===== src/rtl/mem_access_sequencer.sv =====
// ============================================================================
// Module   : mem_access_sequencer
// Brief    : Multi-cycle sequencer for byte/half/word loads and stores against
//            a word-wide synchronous-read data memory (lane extract / RMW).
// Revision : 1.0  initial release
// ============================================================================
`timescale 1ns/1ps
`default_nettype none

module mem_access_sequencer #(
    parameter int READ_LATENCY = 1
) (
    input  logic        Clk,
    input  logic        Rst,
    input  logic        Start,
    input  logic        MemRead,
    input  logic        MemWrite,
    input  logic [1:0]  Size,
    input  logic        Unsigned,
    input  logic [31:0] Addr,
    input  logic [31:0] WrData,
    output logic        Stall,
    output logic        Done,
    output logic        Misaligned,
    output logic [31:0] RdData,
    output logic [31:0] MemAddr,
    output logic        MemRdEn,
    output logic        MemWrEn,
    output logic [31:0] MemWrWord,
    input  logic [31:0] MemRdWord
);

    localparam logic [2:0] S_IDLE = 3'd0;
    localparam logic [2:0] S_RD   = 3'd1;
    localparam logic [2:0] S_WAIT = 3'd2;
    localparam logic [2:0] S_WR   = 3'd3;
    localparam logic [2:0] S_DONE = 3'd4;

    localparam logic [2:0] LAT = 3'(READ_LATENCY);

    logic [2:0]  state;
    logic [2:0]  next_state;
    logic [2:0]  cnt;
    logic [2:0]  cnt_inc;
    logic        last_wait;
    logic        accept;
    logic        mis_acc;

    logic [31:0] addr_q;
    logic [31:0] wdata_q;
    logic [1:0]  size_q;
    logic        unsigned_q;
    logic        store_q;
    logic        err_q;
    logic [31:0] word_q;
    logic [31:0] load_val;
    logic [31:0] merged;

    // Lane select + sign/zero extension; little-endian lane numbering.
    function automatic logic [31:0] load_extend(
        input logic [31:0] word,
        input logic [1:0]  size,
        input logic        zext,
        input logic [1:0]  off
    );
        logic [7:0]  b;
        logic [15:0] h;
        logic [31:0] r;
        b = word[{off, 3'b000} +: 8];
        h = word[{off[1], 4'b0000} +: 16];
        if (size[1])
            r = word;
        else if (size[0])
            r = zext ? {16'h0000, h} : {{16{h[15]}}, h};
        else
            r = zext ? {24'h000000, b} : {{24{b[7]}}, b};
        return r;
    endfunction

    function automatic logic [31:0] store_merge(
        input logic [31:0] word,
        input logic [31:0] data,
        input logic [1:0]  size,
        input logic [1:0]  off
    );
        logic [31:0] r;
        r = word;
        if (size[1])
            r = data;
        else if (size[0])
            r[{off[1], 4'b0000} +: 16] = data[15:0];
        else
            r[{off, 3'b000} +: 8] = data[7:0];
        return r;
    endfunction

    assign accept    = (state == S_IDLE) && Start && (MemRead || MemWrite);
    assign mis_acc   = ((Size == 2'b01) && Addr[0]) || (Size[1] && (Addr[1:0] != 2'b00));
    assign cnt_inc   = cnt + 3'd1;
    assign last_wait = (cnt_inc == LAT);
    assign load_val  = load_extend(MemRdWord, size_q, unsigned_q, addr_q[1:0]);
    assign merged    = store_merge(word_q, wdata_q, size_q, addr_q[1:0]);
    assign MemAddr   = {addr_q[31:2], 2'b00};

    // State register
    always_ff @(posedge Clk or posedge Rst) begin
        if (Rst)
            state <= S_IDLE;
        else
            state <= next_state;
    end

    // Next-state logic
    always_comb begin
        next_state = state;
        case (state)
            S_IDLE: begin
                if (accept) begin
                    if (mis_acc)
                        next_state = S_DONE;
                    else if (MemWrite && Size[1])
                        next_state = S_WR;
                    else
                        next_state = S_RD;
                end
            end
            S_RD:   next_state = S_WAIT;
            S_WAIT: begin
                if (last_wait)
                    next_state = store_q ? S_WR : S_DONE;
            end
            S_WR:   next_state = S_DONE;
            S_DONE: next_state = S_IDLE;
            default: next_state = S_IDLE;
        endcase
    end

    // Outputs: enables and pulses come from the state register only
    always_comb begin
        MemRdEn    = (state == S_RD);
        MemWrEn    = (state == S_WR);
        Done       = (state == S_DONE);
        Misaligned = (state == S_DONE) && err_q;
        Stall      = accept || (state == S_RD) || (state == S_WAIT) || (state == S_WR);
        MemWrWord  = (state == S_WR) ? merged : 32'h0000_0000;
    end

    // Request capture, wait counter and read data path
    always_ff @(posedge Clk or posedge Rst) begin
        if (Rst) begin
            addr_q     <= 32'h0000_0000;
            wdata_q    <= 32'h0000_0000;
            size_q     <= 2'b00;
            unsigned_q <= 1'b0;
            store_q    <= 1'b0;
            err_q      <= 1'b0;
            cnt        <= 3'd0;
            word_q     <= 32'h0000_0000;
            RdData     <= 32'h0000_0000;
        end else begin
            if (accept) begin
                addr_q     <= Addr;
                wdata_q    <= WrData;
                size_q     <= Size;
                unsigned_q <= Unsigned;
                store_q    <= MemWrite;
                err_q      <= mis_acc;
            end
            if (state == S_RD)
                cnt <= 3'd0;
            else if (state == S_WAIT)
                cnt <= cnt_inc;
            if ((state == S_WAIT) && last_wait) begin
                word_q <= MemRdWord;
                if (!store_q)
                    RdData <= load_val;
            end
        end
    end

endmodule

`default_nettype wire


===== config.mk =====
export PLATFORM = asap7
export DESIGN_NAME = mem_access_sequencer
export DESIGN_NICKNAME = d
export VERILOG_FILES = /design/src/rtl/mem_access_sequencer.sv
export SDC_FILE = /design/constraint.sdc
export NUM_CORES = 1
export LEC_CHECK = 0
export ABC_CLOCK_PERIOD_IN_PS = 310
export BUFFER_PORTS_ARGS = -buffer_cell BUFx3_ASAP7_75t_R
export CAP_MARGIN = 10
export CORE_MARGIN = 2
export CORE_UTILIZATION = 50
export CORNER = BC
export DETAILED_ROUTE_END_ITERATION = 12
export PLACE_DENSITY_LB_ADDON = 0.1
export SYNTH_ARGS = -nofsm -noshare
export SYNTH_HDL_FRONTEND = slang
export SYNTH_SLANG_ARGS = --single-unit
export TNS_END_PERCENT = 30

===== constraint.sdc =====
# times in ps, capacitances in fF
create_clock -name Clk -period 310 [get_ports Clk]
set_input_delay 46.5 -clock Clk [delete_from_list [all_inputs] [get_ports Clk]]
set_output_delay 46.5 -clock Clk [all_outputs]
set_load 5 [all_outputs]

After elaboration in Yosys (flattened, before gate mapping)
Index checks and enable logic that the tools add are counted.
Widths: inputs -> output; s select.
Word-level totals
  flip-flop bits (word level): 139
  input bits: 104
  output and inout bits: 101
  logic and storage cells: 62
Cells by class
  add/sub/neg operators: 3
  equal/unequal tests: 8
  shift operators: 6
  mux-type cells: 17
  bitwise gates (word level): 1
  reduce and logical (&&, ||, !) cells: 17
Operator list (number)
  $mux 32: 7
  $bwmux 32: 2
  $shift 16x7->32 const A: 1
  $shift 8x7->32 const A: 1
  $shiftx 16x7->32: 1
  $shiftx 32x6->16: 1
  $shiftx 32x6->8: 1
  $shiftx 8x7->32: 1
  $mux 3: 6
  $neg 5->7: 2
  $pmux 3 s4: 1
  $logic_and 1x1->1: 7
  $eq 3x1->1 const B: 2
  $eq 3x2->1 const B: 2
  $logic_or 1x1->1: 5
  $ne 2x2->1 const B: 2
  $reduce_and 2->1: 2
  $reduce_bool 2->1: 2
  $add 3x1->3 const B: 1
  $eq 3x3->1 const B: 1
  $logic_not 3->1: 1
  $eq 2x1->1 const B: 1
  $mux 2: 1
  $not 1->1: 1

Logic depth before layout (Yosys ltp)
Gate-level depths: netlist (run 1).
  word-level depth: 6
  depth in mapped cells: 7
  gate-level depth less buffers: 5

Worst setup path after synthesis (run 1)
Ideal clock, no wire load.
  path type: reg2out
  start point: reg size_q[1]
  end point: out MemWrWord[6]
  arrival time: 190.8 ps
  required time: 263.5 ps
  path slack: 72.7 ps
  stages on the path, launching flop included: 8
  buffers on the path: 2
  path through: DFFASRHQNx1 > INVx3 > AO21x1 > BUFx6f > AOI21x1 > BUFx6f > NAND2x1 > OA211x2
Between the ends
  word-level cells in the longest chain between the ends: 2
RTL lines
  start, declared: RTL line 51  | logic [1:0] size_q;
  start signal, assigned: RTL line 164  | size_q <= Size;
  $mux 32: RTL line 88  | if (size[1])
  $mux 32: RTL line 145  | MemWrWord = (state == S_WR) ? merged : 32'h0000_0000;
  end, declared: RTL line 29  | output logic [31:0] MemWrWord,
No other way between the ends.

Final worst setup path (run 1)
  start point: reg size_q[0]
  end point: out MemWrWord[25]
Between the ends
  word-level cells in the longest chain between the ends: 3
RTL lines
  $mux 32: RTL line 90  | else if (size[0])
  $mux 32: RTL line 88
  $mux 32: RTL line 145
No other way between the ends.

==> results.json, run 1 <==
{
  "ant_nets": 0,
  "cp_data_required_time_ps": 264,
  "cp_cell_sequence": "BUFx3, AND2x2, NOR2x2, OAI21x1, AO21x1, OA211x2, BUFx3",
  "syn_area_per_cell_um2": 0.1377,
  "r2r-end": "RdData[13]",
  "grt_max_degree": 66,
  "rsz0062_at_grt": "no",
  "setup_violations": 0,
  "ys_seq_elements": 139,
  "core_area_um2": 222.9,
  "drive_gt1_share_pct": 44.70,
  "area_delta_synth_final_pct": 30.75,
  "cts_inserted_buffers": 17,
  "die_y_um": 19.10,
  "clockRootBuffer": "BUFx4",
  "critPathLaunchType": "flip-flop",
  "crit_type": "reg -> out",
  "cp_num_buf_inv": 2,
  "diodes": 0,
  "netlist_area_um2": 114.0,
  "gp_congestion": 0.5677,
  "mostFrequentLayoutCell": "BUFx3",
  "max-clock-path-buffers": 2,
  "nets": 1328,
  "yosys.cell_types.count": 30,
  "dpl.hpwl_mm": 2.259,
  "io_pins": 205,
  "syn-instance-count": 828,
  "routed_via_density": 6.854,
  "yosysTopAreaCell": "DFFASRHQNx1",
  "r2r_setup_slack_ps": 49,
  "grt_remaining_overflow": 0,
  "slowest_delay_ps": 46,
  "p_leak_nw": 77.87,
  "drv_slew": 0,
  "whs_path_depth": 3,
  "clkTransAtPathRegs_ps": 15,
  "cp_max_fo": 10,
  "cts_num_sinks": 139,
  "h-tree-depth": 4,
  "cts_tree": "built",
  "clock_latency_ps": 64,
  "finalWorstPathRequiredPeriod_ps": 300.0,
  "grt_pass1_wl_mm": 4.648,
  "timing.rr.start": "state[2]",
  "grt_pass1_vias": 8180,
  "power_density_nw_per_um2": 31310,
  "drt_iter0_markers": 260,
  "drc": 0,
  "hold_class": "in -> reg",
  "cp_top_family": "compound AO/OA/AOI/OAI gates",
  "synth_area_leaders": "DFFASRHQNx1 (46%), OA21x2 (11%), AO21x1 (8.1%), NAND2x1 (7.9%), BUFx2 (5.0%)",
  "row_count": 55,
  "min_to": "addr_q[21]",
  "placed_cells": 1210,
  "wl_m3_mm": 1.471,
  "post_drt_wl_per_cell_um": 2.283,
  "dr_wl_m4_um": 359,
  "peakVddDrop_mv": 8.952,
  "critPathSlowestCell": "DFFASRHQNx1",
  "fmax_ghz": 3.333,
  "numPortBuffers": 202,
  "cap_violations": 0,
  "cp.depth": 7,
  "layoutNonFillerInstCount": 1347,
  "yosysWarningCount": 1,
  "routed_wl_mm": 3.075,
  "crit_path_start": "size_q[0]",
  "finalHoldViolations": 0,
  "yosysSeqAreaShare_pct": 46.21,
  "crit_arrival_ps": 254,
  "drt-m2-wl_mm": 1.114,
  "dr.pass1.iters": 4,
  "tns_ps": 0,
  "synth_top_area_share_pct": 46.21,
  "grt_use_total_pct": 9.963,
  "status": "complete, no violations",
  "cp-end-kind": "output port",
  "start_util_pct": 51.14,
  "crit_top_cell": "BUFx3",
  "relSlewSlack_pct": 59.80,
  "vias": 9233,
  "worst-slew-pin-transition_ps": 128.6,
  "skew_ps": 6.341,
  "finalCritPeriodShare_pct": 96.78,
  "die_w_um": 19.10,
  "reg2reg_depth": 7,
  "die-area_um2": 364.8,
  "mostFrequentLayoutCells": "BUFx3 (219), DFFASRHQNx1 (139), TIEHIx1 (139)",
  "holdCritStartpoint": "Addr[21]"
}
==> layer usage <==
metal / GRT usage [%] / part of all wire (%) / vias up
M4: 3.825 / 12 / 119
M3: 19.54 / 48 / 652
M2: 22.55 / 36 / 5057
M6: 0 / 0 / 0
M5: 2.869 / 4.2 / 0
M7: 0 / 0 / -
M1: - / - / 3405
==> area by class of cell <==
type,count,area (um^2)
tap,110,3.208
inverter,98,4.403
clock buffer,20,3.689
tie,141,6.167
timing repair buffer,328,27.69
multi-input combinational,499,50.14
sequential,139,52.69
clock inverter,12,1.094
fill,1258,73.85
==> stage by stage <==
step	total power, W	util [%]	area [um^2]	worst slack (ps)	hold slack (ps)
after floorplan	0.003540	-	120.1	4.012	37.25
after global placement	0.003951	61.11	136.2	37.90	38.25
after detailed placement	0.003961	61.11	136.2	34.64	38.61
after CTS	0.004647	66.59	148.5	0.02176	0.4043
after global routing	0.004810	66.87	149.1	0.4671	2.791
final	0.004668	66.87	149.1	9.970	4.877
==> kinds of logic (layout without fill, tap and decap cells) <==
group / count (synthesis) / after routing / synth area share [%]
DFF: 139 / 139 / 46.21
and+or+nand+nor: 166 / 166 / 13.11
AOI/OAI and AO/OA: 333 / 333 / 30.64
other: 2 / 141 / 0.07673
buffers and inverters: 188 / 458 / 9.962
==> Yosys cell counts <==
cell and number:
AND2x2 22, AND3x1 17, AND4x1 3, AO21x1 106
AO221x1 3, AO22x1 11, AO32x1 2, AOI21x1 10
AOI22x1 17, BUFx2 78, BUFx3 7, BUFx6f 5
DFFASRHQNx1 139, INVx1 96, INVx2 1, INVx3 1
NAND2x1 103, NAND3x1 1, NOR2x1 6, NOR2x2 1
NOR3x2 1, OA211x2 34, OA21x2 123, OAI21x1 19
OAI22x1 8, OR2x2 3, OR3x1 6, OR4x1 3
TIEHIx1 1, TIELOx1 1
==> worst max path at each step <==
stage | endpoint | slack [ps]
after floorplan | RdData[0] | 4
after global placement | MemWrWord[9] | 38
after detailed placement | MemWrWord[10] | 35
after CTS | MemWrWord[24] | 0.02
after global routing | MemWrWord[8] | 0.5
final | MemWrWord[25] | 10
==> flip-flops by register name, summed over array words and instances (netlist names), 2 cells and up <==
register / cells
RdData: 32
addr_q: 32
wdata_q: 32
word_q: 32
cnt: 3
state: 3
size_q: 2
==> where the power goes <==
part | internal, W | switching [W] | total [W]
registers | 0.00121 | 0.000240 | 0.00145
clock network | 0.000352 | 0.000302 | 0.000654
logic | 0.00119 | 0.00137 | 0.00256
total | 0.00275 | 0.00191 | 0.00467
==> what timing repair did <==
item	4_1_cts	5_1_grt
endpoints found under the hold margin	114	5
setup buffers	2	2
pin swaps	3	1
setup endpoints to repair	32	24
gates resized for setup	3	6
hold buffers	99	2
==> worst register-to-register path: stages (launching register included) <==
cell and delay [ps]:
DFFASRHQNx1 43, BUFx3 26, NAND2x1 12, OR3x2 28, BUFx6f 29, NOR2x2 69, OAI21x1 23, OAI22x1 15
No activity file was read; power rests on OpenSTA's default activity.
==> run 2: changes to the inputs <==
Settings changed: REMOVE_ABC_BUFFERS from default to 1.
==> results.json, run 2 (same netlist as run 1, synthesis figures left out) <==
{
  "finalHoldViolations": 0,
  "vias": 9408,
  "dpl.hpwl_mm": 2.248,
  "relSlewSlack_pct": 47.39,
  "critPathSlowestCell": "DFFASRHQNx1",
  "grt_max_degree": 65,
  "cp_data_required_time_ps": 264,
  "cp-end-kind": "output port",
  "grt_pass1_vias": 8502,
  "status": "complete, no violations",
  "gp_congestion": 0.5792,
  "routed_wl_mm": 3.111,
  "dr.pass1.iters": 4,
  "diodes": 0,
  "io_pins": 205,
  "core_area_um2": 222.9,
  "p_sw_w": 0.001900,
  "clkPwrFrac_pct": 14.3,
  "h-tree-depth": 4,
  "fin_util_pct": 66.85,
  "area_delta_synth_final_pct": 30.70,
  "whs_path_depth": 3,
  "power_density_nw_per_um2": 31430,
  "multi_input_area_um2": 50.14,
  "r2r-end": "RdData[23]",
  "critPathLaunchType": "flip-flop",
  "holdWs_ps": 2.457,
  "cp_max_fo": 50,
  "worst-slew-pin-transition_ps": 168.4,
  "drive_gt1_share_pct": 44.62,
  "setup_violations": 0,
  "switching_share_pct": 40.55,
  "min_to": "RdData[13]",
  "peakVddDrop_mv": 9.185,
  "routed_via_density": 6.995,
  "post_drt_wl_per_cell_um": 2.313,
  "holdCritStartpoint": "MemRdWord[13]",
  "grt_pass1_wl_mm": 4.739,
  "drt_iter0_markers": 251,
  "r2r_setup_slack_ps": 59,
  "slowest_delay_ps": 50,
  "rsz0062_at_grt": "no",
  "clockRootBuffer": "BUFx4",
  "finalCritPeriodShare_pct": 97.03,
  "grt_use_total_pct": 10.15,
  "cap_violations": 0,
  "mostFrequentLayoutCell": "BUFx3",
  "drv_slew": 0,
  "clkTransAtPathRegs_ps": 11,
  "die-area_um2": 364.8,
  "cts_inserted_buffers": 17,
  "sequentialPowerShare_pct": 31.1,
  "cts_num_sinks": 139,
  "grt_remaining_overflow": 0,
  "cellInternalPower_w": 0.002785,
  "crit_arrival_ps": 254,
  "cp_cell_sequence": "BUFx6f, OAI21x1, AO21x1, OA211x2, BUFx3",
  "fill_cells": 1237,
  "ant_nets": 0,
  "seq_area_um2": 52.69,
  "crit_type": "reg -> out",
  "hold_class": "in -> reg",
  "die_y_um": 19.10,
  "start_util_pct": 51.14,
  "mostFrequentLayoutCells": "BUFx3 (223), DFFASRHQNx1 (139), TIEHIx1 (139)",
  "max-clock-path-buffers": 2,
  "cts_tree": "built",
  "die_w_um": 19.10,
  "clock_latency_ps": 63,
  "fmax_ghz": 3.324,
  "row_count": 55,
  "p_leak_nw": 78.19,
  "p_comb_share_pct": 54.6,
  "numPortBuffers": 202,
  "finalWorstPathRequiredPeriod_ps": 300.8,
  "nets": 1327,
  "drc": 0,
  "skew_ps": 5.438,
  "reg2reg_depth": 5,
  "timing.rr.start": "cnt[1]"
}
run 2: changes by cell type in the layout (fill, tap and decap cells not counted), sizes merged:
cell	previous run	this run
INV	110	107
BUF	348	349
run 2: area by class of cell:
class / instances / share of cell area [%]
clock buffer: 22 / 2.788
clock inverter: 9 / 0.4990
inverter: 98 / 2.945
multi-input combinational: 499 / 33.65
sequential: 139 / 35.36
tap: 110 / 2.152
tie: 141 / 4.139
timing repair buffer: 327 / 18.47
run 2: power by group through the flow:
stage / registers, W / clock network [W] / logic (W)
floorplan: 0.00152 / 0 / 0.00187
global placement: 0.00147 / 0 / 0.00249
detailed placement: 0.00147 / 0 / 0.00250
CTS: 0.00146 / 0.000674 / 0.00254
global route: 0.00147 / 0.000693 / 0.00266
finish: 0.00146 / 0.000669 / 0.00256
run 2: worst max-delay path, delay by kind of cell (launching register included):
| kind | cells | cell delay (ps) |
|---|---|---|
| DFF | 1 | 50 |
| buffers and inverters | 2 | 49 |
| AOI/OAI and AO/OA | 3 | 64 |
run 2: how the worst max path moves through the flow:
| stage | start | endpoint | slack, ps | depth (start not counted) |
|---|---|---|---|---|
| floorplan | state[1] | err_q | -152 | 3 |
| global placement | state[1] | MemWrWord[13] | 35 | 6 |
| detailed placement | state[1] | MemWrWord[14] | 30 | 6 |
| CTS | size_q[0] | MemWrWord[26] | 0.2 | 7 |
| global route | state[1] | MemWrWord[13] | 3 | 6 |
| finish | size_q[1] | MemWrWord[25] | 9 | 5 |
run 2: routing by layer:
| layer | routed length (um) | vias to the layer above | GRT usage [%] |
|---|---|---|---|
| M7 | 0 | - | 0 |
| M6 | 0 | 0 | 0 |
| M5 | 122 | 0 | 3.045 |
| M4 | 457 | 110 | 5.147 |
| M3 | 1413 | 780 | 18.73 |
| M2 | 1118 | 5116 | 23.12 |
| M1 | - | 3402 | - |
run 2: metrics by stage:
stage               setup slack (ps)  instance area (um^2)  setup TNS (ps)  std cells  power, W
CTS                           0.1805                 148.5               0       1342  0.004673
detailed placement             30.21                 136.3               0       1211  0.003970
finish                         9.195                 149.0               0       1345  0.004684
global placement               34.63                 136.3               0       1211  0.003957
floorplan                     -152.3                 113.1          -15513        877  0.003391
global route                   2.716                 149.0               0       1345  0.004826
run 2: what timing repair did:
action	in CTS	in global routing
resized for setup	3	3
hold buffers	98	0
endpoints found under the setup margin	32	25
pin swaps	0	1
hold endpoints to repair	131	0
setup buffers	2	3
==> run 3: changes to the inputs <==
Settings changed: SETUP_SLACK_MARGIN from default to 20.0.
==> results.json, run 3 (same netlist as run 1, synthesis figures left out) <==
{
  "status": "complete, no violations",
  "numPortBuffers": 202,
  "relSlewSlack_pct": 47.05,
  "die-area_um2": 364.8,
  "fin_util_pct": 67.93,
  "die_y_um": 19.10,
  "grt_pass1_wl_mm": 4.750,
  "place_ws_ps": 30.21,
  "skew_ps": 5.665,
  "dr.pass1.iters": 4,
  "post_drt_wl_per_cell_um": 2.307,
  "dpl.hpwl_mm": 2.248,
  "cap_violations": 0,
  "nets": 1342,
  "cts_num_sinks": 139,
  "clock_latency_ps": 63,
  "drt_iter0_markers": 227,
  "p_leak_nw": 80.77,
  "peakVddDrop_mv": 9.428,
  "grt_pass1_vias": 8520,
  "critPathLaunchType": "flip-flop",
  "clkTransAtPathRegs_ps": 11,
  "clockRootBuffer": "BUFx4",
  "cts_tree": "built",
  "crit_type": "reg -> out",
  "core_area_um2": 222.9,
  "row_count": 55,
  "finalPower_w": 0.004779,
  "start_util_pct": 51.14,
  "finalHoldViolations": 0,
  "vias": 9331,
  "io_pins": 205,
  "mostFrequentLayoutCell": "BUFx3",
  "routed_wl_mm": 3.137,
  "diodes": 0,
  "drv_slew": 0,
  "grt_use_total_pct": 10.18,
  "tns_ps": 0,
  "ant_nets": 0,
  "grt_remaining_overflow": 0,
  "crit_arrival_ps": 241,
  "routed_via_density": 6.861,
  "h-tree-depth": 4,
  "drive_gt1_share_pct": 45.84,
  "gp_congestion": 0.5792,
  "finalWorstPathRequiredPeriod_ps": 287.2,
  "cp_data_required_time_ps": 264,
  "cts_inserted_buffers": 17,
  "placed_cells": 1211,
  "drc": 0,
  "grt_max_degree": 65,
  "die_w_um": 19.10,
  "cp_max_fo": 24,
  "fmax_ghz": 3.482,
  "area_delta_synth_final_pct": 32.81,
  "power_density_nw_per_um2": 31560,
  "worst-slew-pin-transition_ps": 169.4,
  "mostFrequentLayoutCells": "BUFx3 (227), DFFASRHQNx1 (139), TIEHIx1 (139)",
  "finalCritPeriodShare_pct": 92.65,
  "layout_setup_ws_ps": 22.79,
  "max-clock-path-buffers": 2,
  "hold_class": "in -> reg",
  "rsz0062_at_grt": "yes",
  "cp-end-kind": "output port",
  "setup_violations": 0,
  "layoutNonFillerInstCount": 1360
}
[run 3: changes by cell type in the layout (fill, tap and decap cells not counted)]
cell     delta
INVx5       +1
BUFx3       +4
INVx1       -1
NAND2x1     -6
BUFx12      +1
AND2x4      +1
BUFx6f      +8
NAND2x2     +6
BUFx4       +1
[run 3: critical path, cell delays in order, from the launching register on]
cell	delay, ps
DFFASRHQNx1	49
INVx2	13
BUFx6f	20
OR4x1	16
AND3x1	20
OAI21x1	11
OA211x2	29
BUFx3	18
[run 3: cell type report]
| type | count | area [um^2] |
|---|---|---|
| inverters | 98 | 4.447 |
| clock inverters | 9 | 0.7436 |
| well taps | 110 | 3.208 |
| clock buffers | 22 | 4.155 |
| tie cells | 141 | 6.167 |
| multi-input cells | 500 | 50.64 |
| fillers | 1228 | 71.50 |
| flip-flops and latches | 139 | 52.69 |
| repair buffers | 341 | 29.38 |
[run 3: metal layers]
metal	track usage [%]	wire length, um
M4	5.157	473
M6	0	0
M5	2.869	114
M3	18.95	1443
M7	0	0
M2	23.16	1106
[run 3: repair_timing]
item                       in CTS  in global routing
gates resized for setup         7                 29
setup endpoints to repair      33                 32
gates cloned                    0                  3
hold endpoints to repair      131                  0
setup buffers                   7                 10
pin swaps                       2                 11
hold buffers                   98                  0
[run 3: path summary, 6_finish.rpt]
check / from / end / slack [ps] / depth (start not counted)
setup / recovery: size_q[0] / MemWrWord[29] / 23 / 7
hold / removal: MemRdWord[12] / RdData[12] / 2 / 3
setup reg to reg: cnt[1] / RdData[23] / 59 / 5
hold reg to reg: RdData[30] / RdData[30] / 39 / 1
max in group asynchronous: Rst / RdData[7] / 231 / 4
min in group asynchronous: Rst / addr_q[8] / 6 / 3
[run 3: where the power goes]
part | leakage [nW] | internal, W | switching, W
clock | 4.44 | 0.000386 | 0.000283
sequential | 16.9 | 0.00121 | 0.000254
combinational | 59.5 | 0.00125 | 0.00139
total | 80.8 | 0.00285 | 0.00193
[run 3: per-stage QoR]
step / hold slack [ps] / instance area (um^2)
after floorplan: 37.25 / 113.1
after global placement: 38.19 / 136.3
after detailed placement: 38.57 / 136.3
after CTS: 0.02784 / 149.3
after global routing: 0.1985 / 151.4
final: 1.873 / 151.4
